`src/rtl/proc_pkg.sv`:
```
// Instruction field positions, opcode/ALU-op constants and decode helpers
// shared by the hazard logic.
package proc_pkg;

   localparam int unsigned FIELD_W = 5;
   localparam int unsigned OPC_LSB = 27;
   localparam int unsigned RD_LSB  = 22;
   localparam int unsigned RS_LSB  = 17;
   localparam int unsigned RT_LSB  = 12;
   localparam int unsigned ALU_LSB = 2;

   localparam logic [4:0] OP_RTYPE = 5'b00000;
   localparam logic [4:0] OP_J     = 5'b00001;
   localparam logic [4:0] OP_BNE   = 5'b00010;
   localparam logic [4:0] OP_JAL   = 5'b00011;
   localparam logic [4:0] OP_JR    = 5'b00100;
   localparam logic [4:0] OP_ADDI  = 5'b00101;
   localparam logic [4:0] OP_BLT   = 5'b00110;
   localparam logic [4:0] OP_SW    = 5'b00111;
   localparam logic [4:0] OP_LW    = 5'b01000;
   localparam logic [4:0] OP_SETX  = 5'b10101;

   localparam logic [4:0] ALU_MUL  = 5'b00110;
   localparam logic [4:0] ALU_DIV  = 5'b00111;

   localparam logic [4:0] REG_RA   = 5'd31;
   localparam logic [4:0] REG_STAT = 5'd30;

   function automatic logic [4:0] opcode(input logic [31:0] insn);
      return insn[OPC_LSB +: FIELD_W];
   endfunction

   function automatic logic [4:0] alu_op(input logic [31:0] insn);
      return insn[ALU_LSB +: FIELD_W];
   endfunction

   function automatic logic [4:0] field_rd(input logic [31:0] insn);
      return insn[RD_LSB +: FIELD_W];
   endfunction

   function automatic logic [4:0] field_rs(input logic [31:0] insn);
      return insn[RS_LSB +: FIELD_W];
   endfunction

   function automatic logic [4:0] field_rt(input logic [31:0] insn);
      return insn[RT_LSB +: FIELD_W];
   endfunction

   function automatic logic is_mul(input logic [31:0] insn);
      return (opcode(insn) == OP_RTYPE) && (alu_op(insn) == ALU_MUL);
   endfunction

   function automatic logic is_div(input logic [31:0] insn);
      return (opcode(insn) == OP_RTYPE) && (alu_op(insn) == ALU_DIV);
   endfunction

   function automatic logic is_lw(input logic [31:0] insn);
      return opcode(insn) == OP_LW;
   endfunction

   function automatic logic reads_rs(input logic [31:0] insn);
      logic [4:0] op;
      op = opcode(insn);
      return !((op == OP_J) || (op == OP_JAL) || (op == OP_SETX));
   endfunction

   function automatic logic reads_rt(input logic [31:0] insn);
      return opcode(insn) == OP_RTYPE;
   endfunction

   function automatic logic reads_rd(input logic [31:0] insn);
      logic [4:0] op;
      op = opcode(insn);
      return (op == OP_SW) || (op == OP_BNE) || (op == OP_BLT) || (op == OP_JR);
   endfunction

   function automatic logic writes_rd(input logic [31:0] insn);
      logic [4:0] op;
      op = opcode(insn);
      return (op == OP_RTYPE) || (op == OP_ADDI) || (op == OP_LW) ||
             (op == OP_JAL) || (op == OP_SETX);
   endfunction

   // jal and setx write fixed registers rather than the rd field.
   function automatic logic [4:0] dest_reg(input logic [31:0] insn);
      logic [4:0] op;
      op = opcode(insn);
      if (op == OP_JAL)       return REG_RA;
      else if (op == OP_SETX) return REG_STAT;
      else                    return field_rd(insn);
   endfunction

endpackage

```
`src/rtl/insn_regs.sv`:
```
// Register-operand decode for one pipeline stage: source/destination addresses and
// their enables. Source enables are already cleared for register 0.
module insn_regs
   import proc_pkg::*;
#(
   parameter int unsigned ADDR_W = 5
) (
   input  logic [31:0]       i_insn,
   output logic [ADDR_W-1:0] o_rs,
   output logic [ADDR_W-1:0] o_rt,
   output logic [ADDR_W-1:0] o_rd,
   output logic [ADDR_W-1:0] o_dest,
   output logic              o_rs_en,
   output logic              o_rt_en,
   output logic              o_rd_en,
   output logic              o_wr_en,
   output logic              o_is_lw,
   output logic              o_is_md
);

   always_comb begin
      o_rs    = ADDR_W'(field_rs(i_insn));
      o_rt    = ADDR_W'(field_rt(i_insn));
      o_rd    = ADDR_W'(field_rd(i_insn));
      o_dest  = ADDR_W'(dest_reg(i_insn));
      o_rs_en = reads_rs(i_insn) && (o_rs != '0);
      o_rt_en = reads_rt(i_insn) && (o_rt != '0);
      o_rd_en = reads_rd(i_insn) && (o_rd != '0);
      o_wr_en = writes_rd(i_insn);
      o_is_lw = is_lw(i_insn);
      o_is_md = is_mul(i_insn) || is_div(i_insn);
   end

endmodule

```
`src/rtl/hazard_scoreboard.sv`:
```
// Stall decision between F/D and D/X: load-use detection plus a one-entry
// multdiv destination scoreboard with a latency watchdog.
module hazard_scoreboard
   import proc_pkg::*;
#(
   parameter int unsigned ADDR_W     = 5,
   parameter int unsigned MAX_LAT    = 40,
   parameter int unsigned STALL_MODE = 1
) (
   input  logic              clock,
   input  logic              reset_n,
   input  logic [31:0]       fd_insn,
   input  logic              fd_valid,
   input  logic [31:0]       dx_insn,
   input  logic              dx_valid,
   input  logic              md_rdy,
   output logic              stall,
   output logic              lw_hazard,
   output logic              md_hazard,
   output logic              md_busy,
   output logic [ADDR_W-1:0] md_dest,
   output logic              timeout_err,
   output logic              proto_err
);

   localparam int unsigned         CNT_W    = $clog2(MAX_LAT + 1);
   localparam logic [CNT_W-1:0]    CNT_LAST = CNT_W'(MAX_LAT - 1);

   logic [ADDR_W-1:0] w_fd_rs, w_fd_rt, w_fd_rd, w_fd_dest;
   logic              w_fd_rs_en, w_fd_rt_en, w_fd_rd_en, w_fd_wr_en, w_fd_is_lw, w_fd_is_md;
   logic [ADDR_W-1:0] w_dx_rs, w_dx_rt, w_dx_rd, w_dx_dest;
   logic              w_dx_rs_en, w_dx_rt_en, w_dx_rd_en, w_dx_wr_en, w_dx_is_lw, w_dx_is_md;

   logic              r_busy, r_timeout, r_proto;
   logic [ADDR_W-1:0] r_dest;
   logic [CNT_W-1:0]  r_cnt;
   logic              w_busy_nxt, w_timeout_nxt, w_proto_nxt;
   logic [ADDR_W-1:0] w_dest_nxt;
   logic [CNT_W-1:0]  w_cnt_nxt;

   logic w_launch, w_pend, w_last;
   logic w_fd_hit_dx, w_fd_hit_md, w_fd_waw;
   logic w_raw, w_waw, w_struct, w_wb;
   logic w_unused;

   insn_regs #(.ADDR_W(ADDR_W)) u_fd_regs (
      .i_insn  (fd_insn),
      .o_rs    (w_fd_rs),
      .o_rt    (w_fd_rt),
      .o_rd    (w_fd_rd),
      .o_dest  (w_fd_dest),
      .o_rs_en (w_fd_rs_en),
      .o_rt_en (w_fd_rt_en),
      .o_rd_en (w_fd_rd_en),
      .o_wr_en (w_fd_wr_en),
      .o_is_lw (w_fd_is_lw),
      .o_is_md (w_fd_is_md)
   );

   insn_regs #(.ADDR_W(ADDR_W)) u_dx_regs (
      .i_insn  (dx_insn),
      .o_rs    (w_dx_rs),
      .o_rt    (w_dx_rt),
      .o_rd    (w_dx_rd),
      .o_dest  (w_dx_dest),
      .o_rs_en (w_dx_rs_en),
      .o_rt_en (w_dx_rt_en),
      .o_rd_en (w_dx_rd_en),
      .o_wr_en (w_dx_wr_en),
      .o_is_lw (w_dx_is_lw),
      .o_is_md (w_dx_is_md)
   );

   assign w_unused = ^{w_fd_is_lw, w_dx_rs, w_dx_rt, w_dx_rd, w_dx_rs_en, w_dx_rt_en,
                       w_dx_rd_en, w_dx_wr_en};

   // Source enables exclude r0, so a zero-valued target never matches.
   assign w_fd_hit_dx = (w_fd_rs_en && (w_fd_rs == w_dx_dest)) ||
                        (w_fd_rt_en && (w_fd_rt == w_dx_dest)) ||
                        (w_fd_rd_en && (w_fd_rd == w_dx_dest));
   assign w_fd_hit_md = (w_fd_rs_en && (w_fd_rs == r_dest)) ||
                        (w_fd_rt_en && (w_fd_rt == r_dest)) ||
                        (w_fd_rd_en && (w_fd_rd == r_dest));
   assign w_fd_waw    = w_fd_wr_en && (w_fd_dest != '0) && (w_fd_dest == r_dest);

   assign lw_hazard = dx_valid && w_dx_is_lw && fd_valid && w_fd_hit_dx;

   assign w_launch = dx_valid && w_dx_is_md;
   assign w_pend   = r_busy && !md_rdy;
   assign w_last   = w_pend && (r_cnt == CNT_LAST);

   assign w_raw    = fd_valid && w_pend && w_fd_hit_md;
   assign w_waw    = fd_valid && w_pend && w_fd_waw;
   assign w_struct = fd_valid && r_busy && w_fd_is_md;
   // Hold a writer one cycle so its writeback does not collide with the multdiv result.
   assign w_wb     = fd_valid && r_busy && md_rdy && w_fd_wr_en;

   always_comb begin
      md_hazard = 1'b0;
      if (STALL_MODE == 0) md_hazard = w_pend || w_struct;
      else                 md_hazard = w_raw || w_waw || w_struct || w_wb;
   end

   assign stall = lw_hazard || md_hazard;

   always_comb begin
      w_busy_nxt    = r_busy;
      w_dest_nxt    = r_dest;
      w_cnt_nxt     = r_cnt;
      w_timeout_nxt = r_timeout || w_last;
      w_proto_nxt   = r_proto;
      if (w_launch) begin
         w_busy_nxt = 1'b1;
         w_dest_nxt = w_dx_dest;
         w_cnt_nxt  = '0;
         if (w_pend) w_proto_nxt = 1'b1;
      end else if (r_busy && md_rdy) begin
         w_busy_nxt = 1'b0;
         w_cnt_nxt  = '0;
      end else if (w_last) begin
         w_busy_nxt = 1'b0;
         w_cnt_nxt  = '0;
      end else if (w_pend) begin
         w_cnt_nxt = r_cnt + CNT_W'(1);
      end
   end

   always_ff @(posedge clock or negedge reset_n) begin
      if (!reset_n) begin
         r_busy    <= 1'b0;
         r_dest    <= '0;
         r_cnt     <= '0;
         r_timeout <= 1'b0;
         r_proto   <= 1'b0;
      end else begin
         r_busy    <= w_busy_nxt;
         r_dest    <= w_dest_nxt;
         r_cnt     <= w_cnt_nxt;
         r_timeout <= w_timeout_nxt;
         r_proto   <= w_proto_nxt;
      end
   end

   assign md_busy     = r_busy;
   assign md_dest     = r_dest;
   assign timeout_err = r_timeout;
   assign proto_err   = r_proto;

endmodule

```
`config.mk`:
```
export PLATFORM = ihp-sg13g2
export DESIGN_NAME = hazard_scoreboard
export DESIGN_NICKNAME = d
export VERILOG_FILES = /design/src/rtl/proc_pkg.sv /design/src/rtl/insn_regs.sv /design/src/rtl/hazard_scoreboard.sv
export SDC_FILE = /design/constraint.sdc
export NUM_CORES = 1
export LEC_CHECK = 0
export ABC_AREA = 1
export BUFFER_PORTS_ARGS = -buffer_cell sg13g2_buf_2
export CORE_ASPECT_RATIO = 0.6
export CORE_MARGIN = 20
export CORE_UTILIZATION = 30
export DETAILED_ROUTE_END_ITERATION = 12
export PLACE_DENSITY = 0.64
export SYNTH_ARGS = -nofsm -noshare
export SYNTH_HDL_FRONTEND = slang
export SYNTH_SLANG_ARGS = --single-unit
```
`constraint.sdc`:
```
create_clock -name clock -period 1.4 [get_ports clock]
set_clock_uncertainty 0.2 [all_clocks]
set_input_delay 0.14 -clock clock [delete_from_list [all_inputs] [get_ports clock]]
set_output_delay 0.14 -clock clock [all_outputs]
set_load 0.01 [all_outputs]
```
==> flow_metrics.env, run 1 <==
export IMPL_path_class="in -> out"
export IMPL_vias=1771
export IMPL_worst_path_stages=16
export IMPL_die_height_um=111.4
export IMPL_dp_slack_ns=-0.1597
export IMPL_fmax_mhz=654.3
export IMPL_firstDrtPassIters=4
export IMPL_ys_seq_area_share_pct=26.92
export IMPL_remaining_drc_errors=0
export IMPL_status="finished with violations"
export IMPL_core_sq_um=8067
export IMPL_clock_latency_ns=0.17
export IMPL_finalSetupViolCount=4
export IMPL_port_buffers=53
export IMPL_reg2reg_from="md_busy"
export IMPL_hpwl_um=5862
export IMPL_drtAntennaViolNets=0
export IMPL_critPathMaxStageDelay_ns=0.12
export IMPL_grt_pass1_vias=1843
export IMPL_crit_chain="buf_16 -> nor2_2 -> nand3_1 -> buf_4 -> nand3_1 -> buf_2 -> buf_1 -> nand2_2 -> nand2_2 -> nand2_2 -> nor2_2 -> nand2_1 -> nand3_1 -> nand2_2 -> nand2_2 -> buf_8"
export IMPL_clkTransAtPathRegs_ns=0.05
export IMPL_gp_congestion=0.5349
export IMPL_grt_pass1_wl_um=11210
export IMPL_rsz0062_at_grt="true"
export IMPL_min_delay_start="md_rdy"
export IMPL_cap_viol_max_count=0
export IMPL_drt_initial_drc_count=74
export IMPL_finish_utilization_pct=47.91
export IMPL_num_nets_final=421
export IMPL_r2r_cells=4
export IMPL_p_total_uw=995.7
export IMPL_cts_sinks=14
export IMPL_layout_setup_ws_ns=-0.1285
export IMPL_syn_avg_cell_area_sq_um=11.47
export IMPL_r2r_end="md_busy"
export IMPL_arrival_ns=1.19
export IMPL_setup_worst_path_end_class="output port"
export IMPL_period_share_pct=109.2
export IMPL_hold_viol_final=0
export IMPL_dp_cells=320
export IMPL_startpoint="dx_insn[30]"
export IMPL_area_delta_synth_final_pct=51.71
export IMPL_crit_required_ns=1.06
export IMPL_synth_nets=291
export IMPL_synth_top_area_cell="dfrbpq_1"
export IMPL_ios=80
export IMPL_grt_max_degree=9
export IMPL_worst_slew_pin_slew_ns=0.2201
export IMPL_slew_headroom_pct=91.22
export IMPL_synth_seq_cells=14
export IMPL_wl_per_cell_um=20.77
export IMPL_r2r_slack_ns=0.25
export IMPL_synthCells=222
export IMPL_synth_area_leaders="dfrbpq_1, nand2_1, xor2_1"
export IMPL_drive_above_1_share_pct=31.43
export IMPL_hp_class="in -> reg"
export IMPL_synth_top_cell_area_share_pct=26.92
export IMPL_powerDensity_nw_per_um2=257.7
export IMPL_fanout_violations=0
export IMPL_cp_start_kind="primary input"
export IMPL_violations="negative setup slack"
export IMPL_final_cell_area_sq_um=3865
export IMPL_die_w_um=159.0
export IMPL_crit_family="simple AND/OR/NAND/NOR gates"
export IMPL_h_tree_depth=1
export IMPL_slowest_stage="buf_4"
export IMPL_die_area_sq_um=17710
export IMPL_synthDistinctLibCells=22
export IMPL_cts_root_buf="buf_4"
export IMPL_place_area_sq_um=3346
export IMPL_clk_path_buf_depth=2
export IMPL_ir_drop_mv=3.268
export IMPL_slew_viol_final=0
export IMPL_routed_wl_um=7271
export IMPL_fin_crit_ns=1.528
export IMPL_crit_end="stall"
export IMPL_layoutNonFillerInstCount=350
export IMPL_grt_usage_pct=5.527
export IMPL_cts_tree="done"
export IMPL_layout_commonest_cell="buf_1"
export IMPL_initial_core_util_pct=31.58
export IMPL_numCtsBuffers=3
export IMPL_num_rows=18
export IMPL_synth_warnings=1
export IMPL_antenna_found_initial=0
export IMPL_leakagePower_uw=0.2883
export IMPL_path_buf_inv=5
export IMPL_syn_cell_area_sq_um=2547
export IMPL_n_antenna_cell=0
export IMPL_crit_fanout=6
export IMPL_viasPerCell=5.060
export IMPL_final_cell_mix="buf_1, buf_2, inv_1"
export IMPL_grt_overflow_total=0
export IMPL_crit_path_frequent_cell="nand2_2"
export IMPL_nWellTaps=0
## sequential cells by signal, summed over array words and instances, names as in the netlist
name	flops
md_busy	1
md_dest	5
proto_err	1
r_cnt	6
timeout_err	1
## per-layer routing
layer / wire, um / vias to the layer above / global-route usage (%)
Metal5: 0 / - / 0
Metal4: 124 / 0 / 0
Metal3: 3524 / 26 / 9.590
Metal2: 3622 / 772 / 12.94
Metal1: - / 973 / -
## power breakdown
group / switching [uW] / internal [uW]
clock network: 76.5 / 79.0
registers: 11.7 / 561
logic: 124 / 144
## cell type report
| type | instances | area (sq um) |
|---|---|---|
| sequential | 14 | 694.9 |
| fill | 493 | 4202 |
| inverter | 32 | 186.9 |
| multi-input combinational | 174 | 1736 |
| timing repair buffer | 127 | 1203 |
| clock buffer | 3 | 43.55 |
## repair_timing
action	4_1_cts	5_1_grt
pin swaps	20	7
endpoints found under the hold margin	6	0
gates cloned	0	0
hold buffers	1	0
setup buffers	24	3
endpoints found under the setup margin	3	4
resized for setup	33	8
## cells by family after synthesis
family / Yosys count / synth area share, %
compound gates: 21 / 7.977
xor+xnor: 22 / 12.54
buf+inv: 34 / 8.262
flops: 14 / 26.92
mux: 3 / 2.137
simple gates: 128 / 42.17
## how the worst min path moves through the flow
stage | end | slack [ns] | depth (start not counted)
floorplan | md_busy | 0.04 | 0
global route | md_busy | 0.07 | 3
detailed placement | timeout_err | 0.08 | 1
CTS | md_busy | 0.06 | 3
finish | md_busy | 0.07 | 3
global placement | timeout_err | 0.08 | 1
## stage by stage
step,hold WS (ns),setup TNS [ns]
2_1_floorplan,0.03701,0
3_3_place_gp,0.07686,-0.4516
3_5_place_dp,0.07832,-0.3933
4_1_cts,0.06171,-0.2017
5_1_grt,0.07197,-0.7418
6_report,0.07036,-0.4363
## cells in the mapped netlist (all sizes together)
cell type	instances
nor2b	11
nor3	7
nand4	3
a21o	2
inv	32
dfrbpq	14
a21oi	12
nor2	34
nor4	3
buf	2
xor2	17
o21ai	7
xnor2	5
nand2b	4
nand3	26
nand2	40
mux2	3
## worst min-delay path, stage by stage
cell and delay (ns):
buf_2 0.08, nor2_1 0.08, a21o_1 0.12
No activity file was read; power rests on OpenSTA's default activity.
==> inputs of run 2 (changes only) <==
==> constraint.sdc (replaced) <==
create_clock -name clock -period 1.8 [get_ports clock]
set_clock_uncertainty 0.2 [all_clocks]
set_input_delay 0.18 -clock clock [delete_from_list [all_inputs] [get_ports clock]]
set_output_delay 0.18 -clock clock [all_outputs]
set_load 0.01 [all_outputs]
==> run 2 against run 1 <==
  * The run now ends clean
  * Highest routed layer unchanged
  * Non-clock buffer count fell by 67
  * Total power decreased by 28%
  * Sequential power is 22% lower
  * Design area shrank 20%
==> flow_metrics.env, run 2 (synthesis results as in run 1) <==
export IMPL_status="finished, final reports clean"
export IMPL_cap_viol_max_count=0
export IMPL_routed_wl_um=6311
export IMPL_grt_max_degree=9
export IMPL_period_share_pct=92.33
export IMPL_firstDrtPassIters=4
export IMPL_crit_chain="buf_2 -> nor2_2 -> nand3_1 -> buf_1 -> nand2_2 -> nand2_1 -> nand2_1 -> nand2_2 -> nor2b_1 -> nand2_2 -> nand3_1 -> nand2_2 -> nand2_1 -> buf_2"
export IMPL_hold_viol_final=0
export IMPL_cts_tree="done"
export IMPL_gp_congestion=0.5329
export IMPL_drive_above_1_share_pct=26.15
export IMPL_dp_cells=278
export IMPL_area_delta_synth_final_pct=21.94
export IMPL_layout_commonest_cell="buf_2"
export IMPL_fmax_mhz=601.7
export IMPL_core_sq_um=8067
export IMPL_grt_pass1_wl_um=9943
export IMPL_leakagePower_uw=0.3187
export IMPL_ir_drop_mv=2.235
export IMPL_initial_core_util_pct=31.58
export IMPL_grt_overflow_total=0
export IMPL_cts_root_buf="buf_4"
export IMPL_wl_per_cell_um=22.30
export IMPL_cts_sinks=14
export IMPL_grt_busiest_layer="Metal2"
export IMPL_setup_worst_path_end_class="output port"
export IMPL_viasPerCell=5.233
export IMPL_hpwl_um=5568
export IMPL_port_buffers=53
export IMPL_hp_class="in -> async"
export IMPL_grt_pass1_vias=1645
export IMPL_finalSetupViolCount=0
export IMPL_die_area_sq_um=17710
export IMPL_layoutNonFillerInstCount=283
export IMPL_clock_latency_ns=0.17
export IMPL_crit_end="stall"
export IMPL_powerDensity_nw_per_um2=230.6
export IMPL_fin_setup_tns_ns=0
export IMPL_clkTransAtPathRegs_ns=0.05
export IMPL_antenna_found_initial=0
export IMPL_r2r_slack_ns=0.61
export IMPL_final_cell_area_sq_um=3106
export IMPL_arrival_ns=1.28
export IMPL_crit_required_ns=1.42
export IMPL_nWellTaps=0
export IMPL_crit_path_frequent_cell="nand2_2"
export IMPL_fin_crit_ns=1.662
export IMPL_die_height_um=111.4
export IMPL_r2r_cells=5
export IMPL_grt_use_metal4_pct=0
export IMPL_reg2reg_from="md_busy"
export IMPL_h_tree_depth=1
export IMPL_grt_usage_pct=4.874
export IMPL_regMostFlops="r_cnt"
export IMPL_slew_viol_final=0
export IMPL_remaining_drc_errors=0
export IMPL_drtAntennaViolNets=0
export IMPL_worst_slew_pin_slew_ns=0.2545
export IMPL_n_antenna_cell=0
export IMPL_largest_reg_flops=6
export IMPL_startpoint="dx_insn[29]"
export IMPL_path_class="in -> out"
export IMPL_finish_utilization_pct=38.51
export IMPL_cp_start_kind="primary input"
export IMPL_drt_initial_drc_count=54
export IMPL_grt_use_metal2_pct=9.926
export IMPL_vias=1481
export IMPL_critPathMaxStageDelay_ns=0.20
export IMPL_clk_path_buf_depth=2
export IMPL_place_area_sq_um=3035
export IMPL_slowest_stage="nand3_1"
export IMPL_numCtsBuffers=3
export IMPL_fanout_violations=0
export IMPL_slew_headroom_pct=89.85
export IMPL_r2r_end="r_cnt[3]"
export IMPL_num_nets_final=354
export IMPL_ios=80
export IMPL_die_w_um=159.0
export IMPL_final_cell_mix="buf_2, nand2_1, nor2_1, inv_1, nand3_1"
export IMPL_grt_metal3_usage_pct=9.551
export IMPL_rsz0062_at_grt="false"
export IMPL_num_rows=18
export IMPL_crit_fanout=6
==> run 2: layout make-up <==
cell class / instances / area (sq um)
Inverter: 32 / 181.4
Multi-Input combinational cell: 174 / 1657
Timing Repair Buffer: 60 / 535.2
Sequential cell: 14 / 689.5
Fill cell: 549 / 4961
Clock buffer: 3 / 43.55
==> run 2: critical path, delay by kind of cell <==
family,cells,cell delay (ns)
and+or+nand+nor,11,0.80
buffers and inverters,3,0.30
==> run 2: worst min path at each step <==
| stage | startpoint | end | slack, ns |
|---|---|---|---|
| floorplan | r_cnt[1] | r_cnt[1] | 0.06 |
| CTS | reset_n | md_busy | 0.04 |
| global route | reset_n | r_cnt[5] | 0.04 |
| global placement | proto_err | proto_err | 0.07 |
| finish | reset_n | md_busy | 0.04 |
| detailed placement | timeout_err | timeout_err | 0.08 |
==> run 2: timing repair <==
action / CTS / global route
hold buffers: 0 / 0
gates resized for setup: 0 / 3
endpoints found under the setup margin: 0 / 3
hold endpoints to repair: 0 / 0
setup buffers: 0 / 2
==> run 2: metrics by stage <==
step,setup slack [ns],total power (uW),hold slack [ns]
floorplan,0.4247,530.5,0.06455
global placement,0.1151,596.4,0.07494
detailed placement,0.1049,598.8,0.07520
CTS,0.09876,717.1,0.03968
global route,0.009376,749.7,0.03889
finish,0.1381,716.3,0.03926
==> run 2: routing by layer <==
layer,up-vias,wire [um]
Metal4,0,25
Metal2,632,2943
Metal1,839,-
Metal3,10,3343
Metal5,-,0
==> run 2: power breakdown <==
part           switching [uW]  internal (uW)  total, uW
clock network            58.2           61.4        120
registers                11.0            435        446
logic                    77.7           72.3        150
==> inputs of run 3 (changes only) <==
--- a/config.mk
+++ b/config.mk
@@ -11,6 +11,7 @@
 export CORE_MARGIN = 20
 export CORE_UTILIZATION = 30
 export DETAILED_ROUTE_END_ITERATION = 12
+export MAX_ROUTING_LAYER = Metal4
 export PLACE_DENSITY = 0.64
 export SYNTH_ARGS = -nofsm -noshare
 export SYNTH_HDL_FRONTEND = slang
==> constraint.sdc (replaced) <==
create_clock -name clock -period 1.8 [get_ports clock]
set_clock_uncertainty 0.2 [all_clocks]
set_input_delay 0.45 -clock clock [delete_from_list [all_inputs] [get_ports clock]]
set_output_delay 0.45 -clock clock [all_outputs]
set_load 0.01 [all_outputs]
==> run 3 against run 2 <==
  * The run now ends with negative setup slack unresolved
  * Via count rose by 23%
  * Clock-buffer cell count unchanged
  * Design area grew 29%
  * Combinational power rose by 43%
  * Critical path depth decreased by 1
  * Sequential share of layout area decreased by 5.1 points
  * Wire length increased by 15%
  * Fmax decreased by 23%
  * Sequential power about the same
  * Register-to-register slack improved by 0.04 ns
  * Highest routed layer unchanged
==> flow_metrics.env, run 3 (synthesis results as in run 1) <==
export IMPL_n_antenna_cell=0
export IMPL_hpwl_um=5990
export IMPL_viasPerCell=5.039
export IMPL_final_cell_mix="buf_1, buf_2, nand2_1"
export IMPL_violations="negative setup slack"
export IMPL_hold_viol_final=0
export IMPL_num_nets_final=433
export IMPL_cts_tree="done"
export IMPL_wl_per_cell_um=19.99
export IMPL_nFillCells=515
export IMPL_layout_commonest_cell="buf_1"
export IMPL_drtAntennaViolNets=0
export IMPL_area_delta_synth_final_pct=57.27
export IMPL_firstDrtPassIters=4
export IMPL_die_area_sq_um=17710
export IMPL_die_height_um=111.4
export IMPL_fmax_mhz=464.4
export IMPL_core_sq_um=8067
export IMPL_grt_overflow_total=0
export IMPL_wl_metal4_um=67
export IMPL_grt_pass1_vias=1929
export IMPL_period_share_pct=119.6
export IMPL_slew_headroom_pct=91.31
export IMPL_antenna_found_initial=0
export IMPL_grt_pass1_wl_um=11530
export IMPL_final_cell_area_sq_um=4006
export IMPL_ios=80
export IMPL_h_tree_depth=1
export IMPL_setup_worst_path_end_class="output port"
export IMPL_cap_viol_max_count=0
export IMPL_gp_congestion=0.6600
export IMPL_num_rows=18
export IMPL_wl_metal2_um=3462
export IMPL_layout_setup_ws_ns=-0.3535
export IMPL_routed_wl_um=7237
export IMPL_clkTransAtPathRegs_ns=0.04
export IMPL_fin_crit_ns=2.154
export IMPL_fanout_violations=0
export IMPL_slew_viol_final=0
export IMPL_cts_hold_buffers_added=0
export IMPL_grt_usage_pct=7.884
export IMPL_drive_above_1_share_pct=27.90
export IMPL_hp_class="reg -> reg"
export IMPL_worst_slew_pin_slew_ns=0.2178
export IMPL_clock_latency_ns=0.17
export IMPL_die_w_um=159.0
export IMPL_p_total_uw=780.6
export IMPL_regMostFlops="r_cnt"
export IMPL_cts_sinks=14
export IMPL_rsz0062_at_grt="true"
export IMPL_path_class="in -> out"
export IMPL_cp_start_kind="primary input"
export IMPL_finish_utilization_pct=49.66
export IMPL_largest_reg_flops=6
export IMPL_powerDensity_nw_per_um2=194.8
export IMPL_drt_initial_drc_count=80
export IMPL_dp_slack_ns=-0.4222
export IMPL_vias=1824
export IMPL_nWellTaps=0
export IMPL_numCtsBuffers=3
export IMPL_holdWs_ns=0.08732
export IMPL_ir_drop_mv=1.665
export IMPL_cts_root_buf="buf_4"
export IMPL_finalSetupViolCount=3
export IMPL_initial_core_util_pct=31.58
export IMPL_status="finished with violations"
export IMPL_crit_fanout=7
export IMPL_wl_metal3_um=3706
export IMPL_arrival_ns=1.50
export IMPL_leakagePower_uw=0.2758
export IMPL_place_area_sq_um=3498
export IMPL_grt_max_degree=9
export IMPL_port_buffers=53
export IMPL_remaining_drc_errors=0
export IMPL_crit_required_ns=1.15
export IMPL_clk_path_buf_depth=2
## run 3: report_power, final
| group | internal, uW | switching, uW |
|---|---|---|
| logic | 120 | 95.0 |
| clock network | 61.4 | 59.2 |
| registers | 435 | 10.3 |
## run 3: worst max-delay path: stages
cell	delay, ns
buf_2	0.08
nor2_2	0.08
nand3_1	0.08
buf_4	0.10
nand3_1	0.04
buf_4	0.11
xor2_1	0.15
nor2_2	0.05
nand3_1	0.05
nand3_1	0.10
nand2_2	0.06
nand2_1	0.06
buf_2	0.09
## run 3: final timing paths
path	depth (start not counted)	to	start	slack (ns)
setup reg to reg	4	md_busy	md_busy	0.65
max in group asynchronous	2	timeout_err	reset_n	0.80
setup / recovery	13	stall	dx_insn[29]	-0.35
min in group asynchronous	1	r_cnt[0]	reset_n	0.31
hold / removal	1	timeout_err	timeout_err	0.09
hold reg to reg	1	timeout_err	timeout_err	0.09
## run 3: timing repair
action | in CTS | in global routing
pin swaps | 9 | 9
gates cloned | 0 | 0
setup buffers | 20 | 2
gates resized for setup | 17 | 17
endpoints found under the setup margin | 3 | 3
## run 3: layer usage
layer | part of all wire (%) | GRT usage, % | vias up
Metal1 | - | - | 1005
Metal2 | 48 | 12.52 | 801
Metal3 | 51 | 10.27 | 18
Metal4 | 0.93 | 0 | 0
Metal5 | 0 | - | -
## run 3: final cells by class
cell class | instances | area (sq um) | area share, %
multi-input cells | 174 | 1720 | 42.93
repair buffers | 139 | 1361 | 33.97
flip-flops and latches | 14 | 685.8 | 17.12
inverters | 32 | 196.0 | 4.891
clock buffers | 3 | 43.55 | 1.087
## run 3: metrics by stage
stage | instances | TNS, ns
finish | 362 | -0.9472
CTS | 360 | -0.8819
global placement | 337 | -1.094
detailed placement | 337 | -1.153
global route | 362 | -1.293
floorplan | 222 | -0.2273
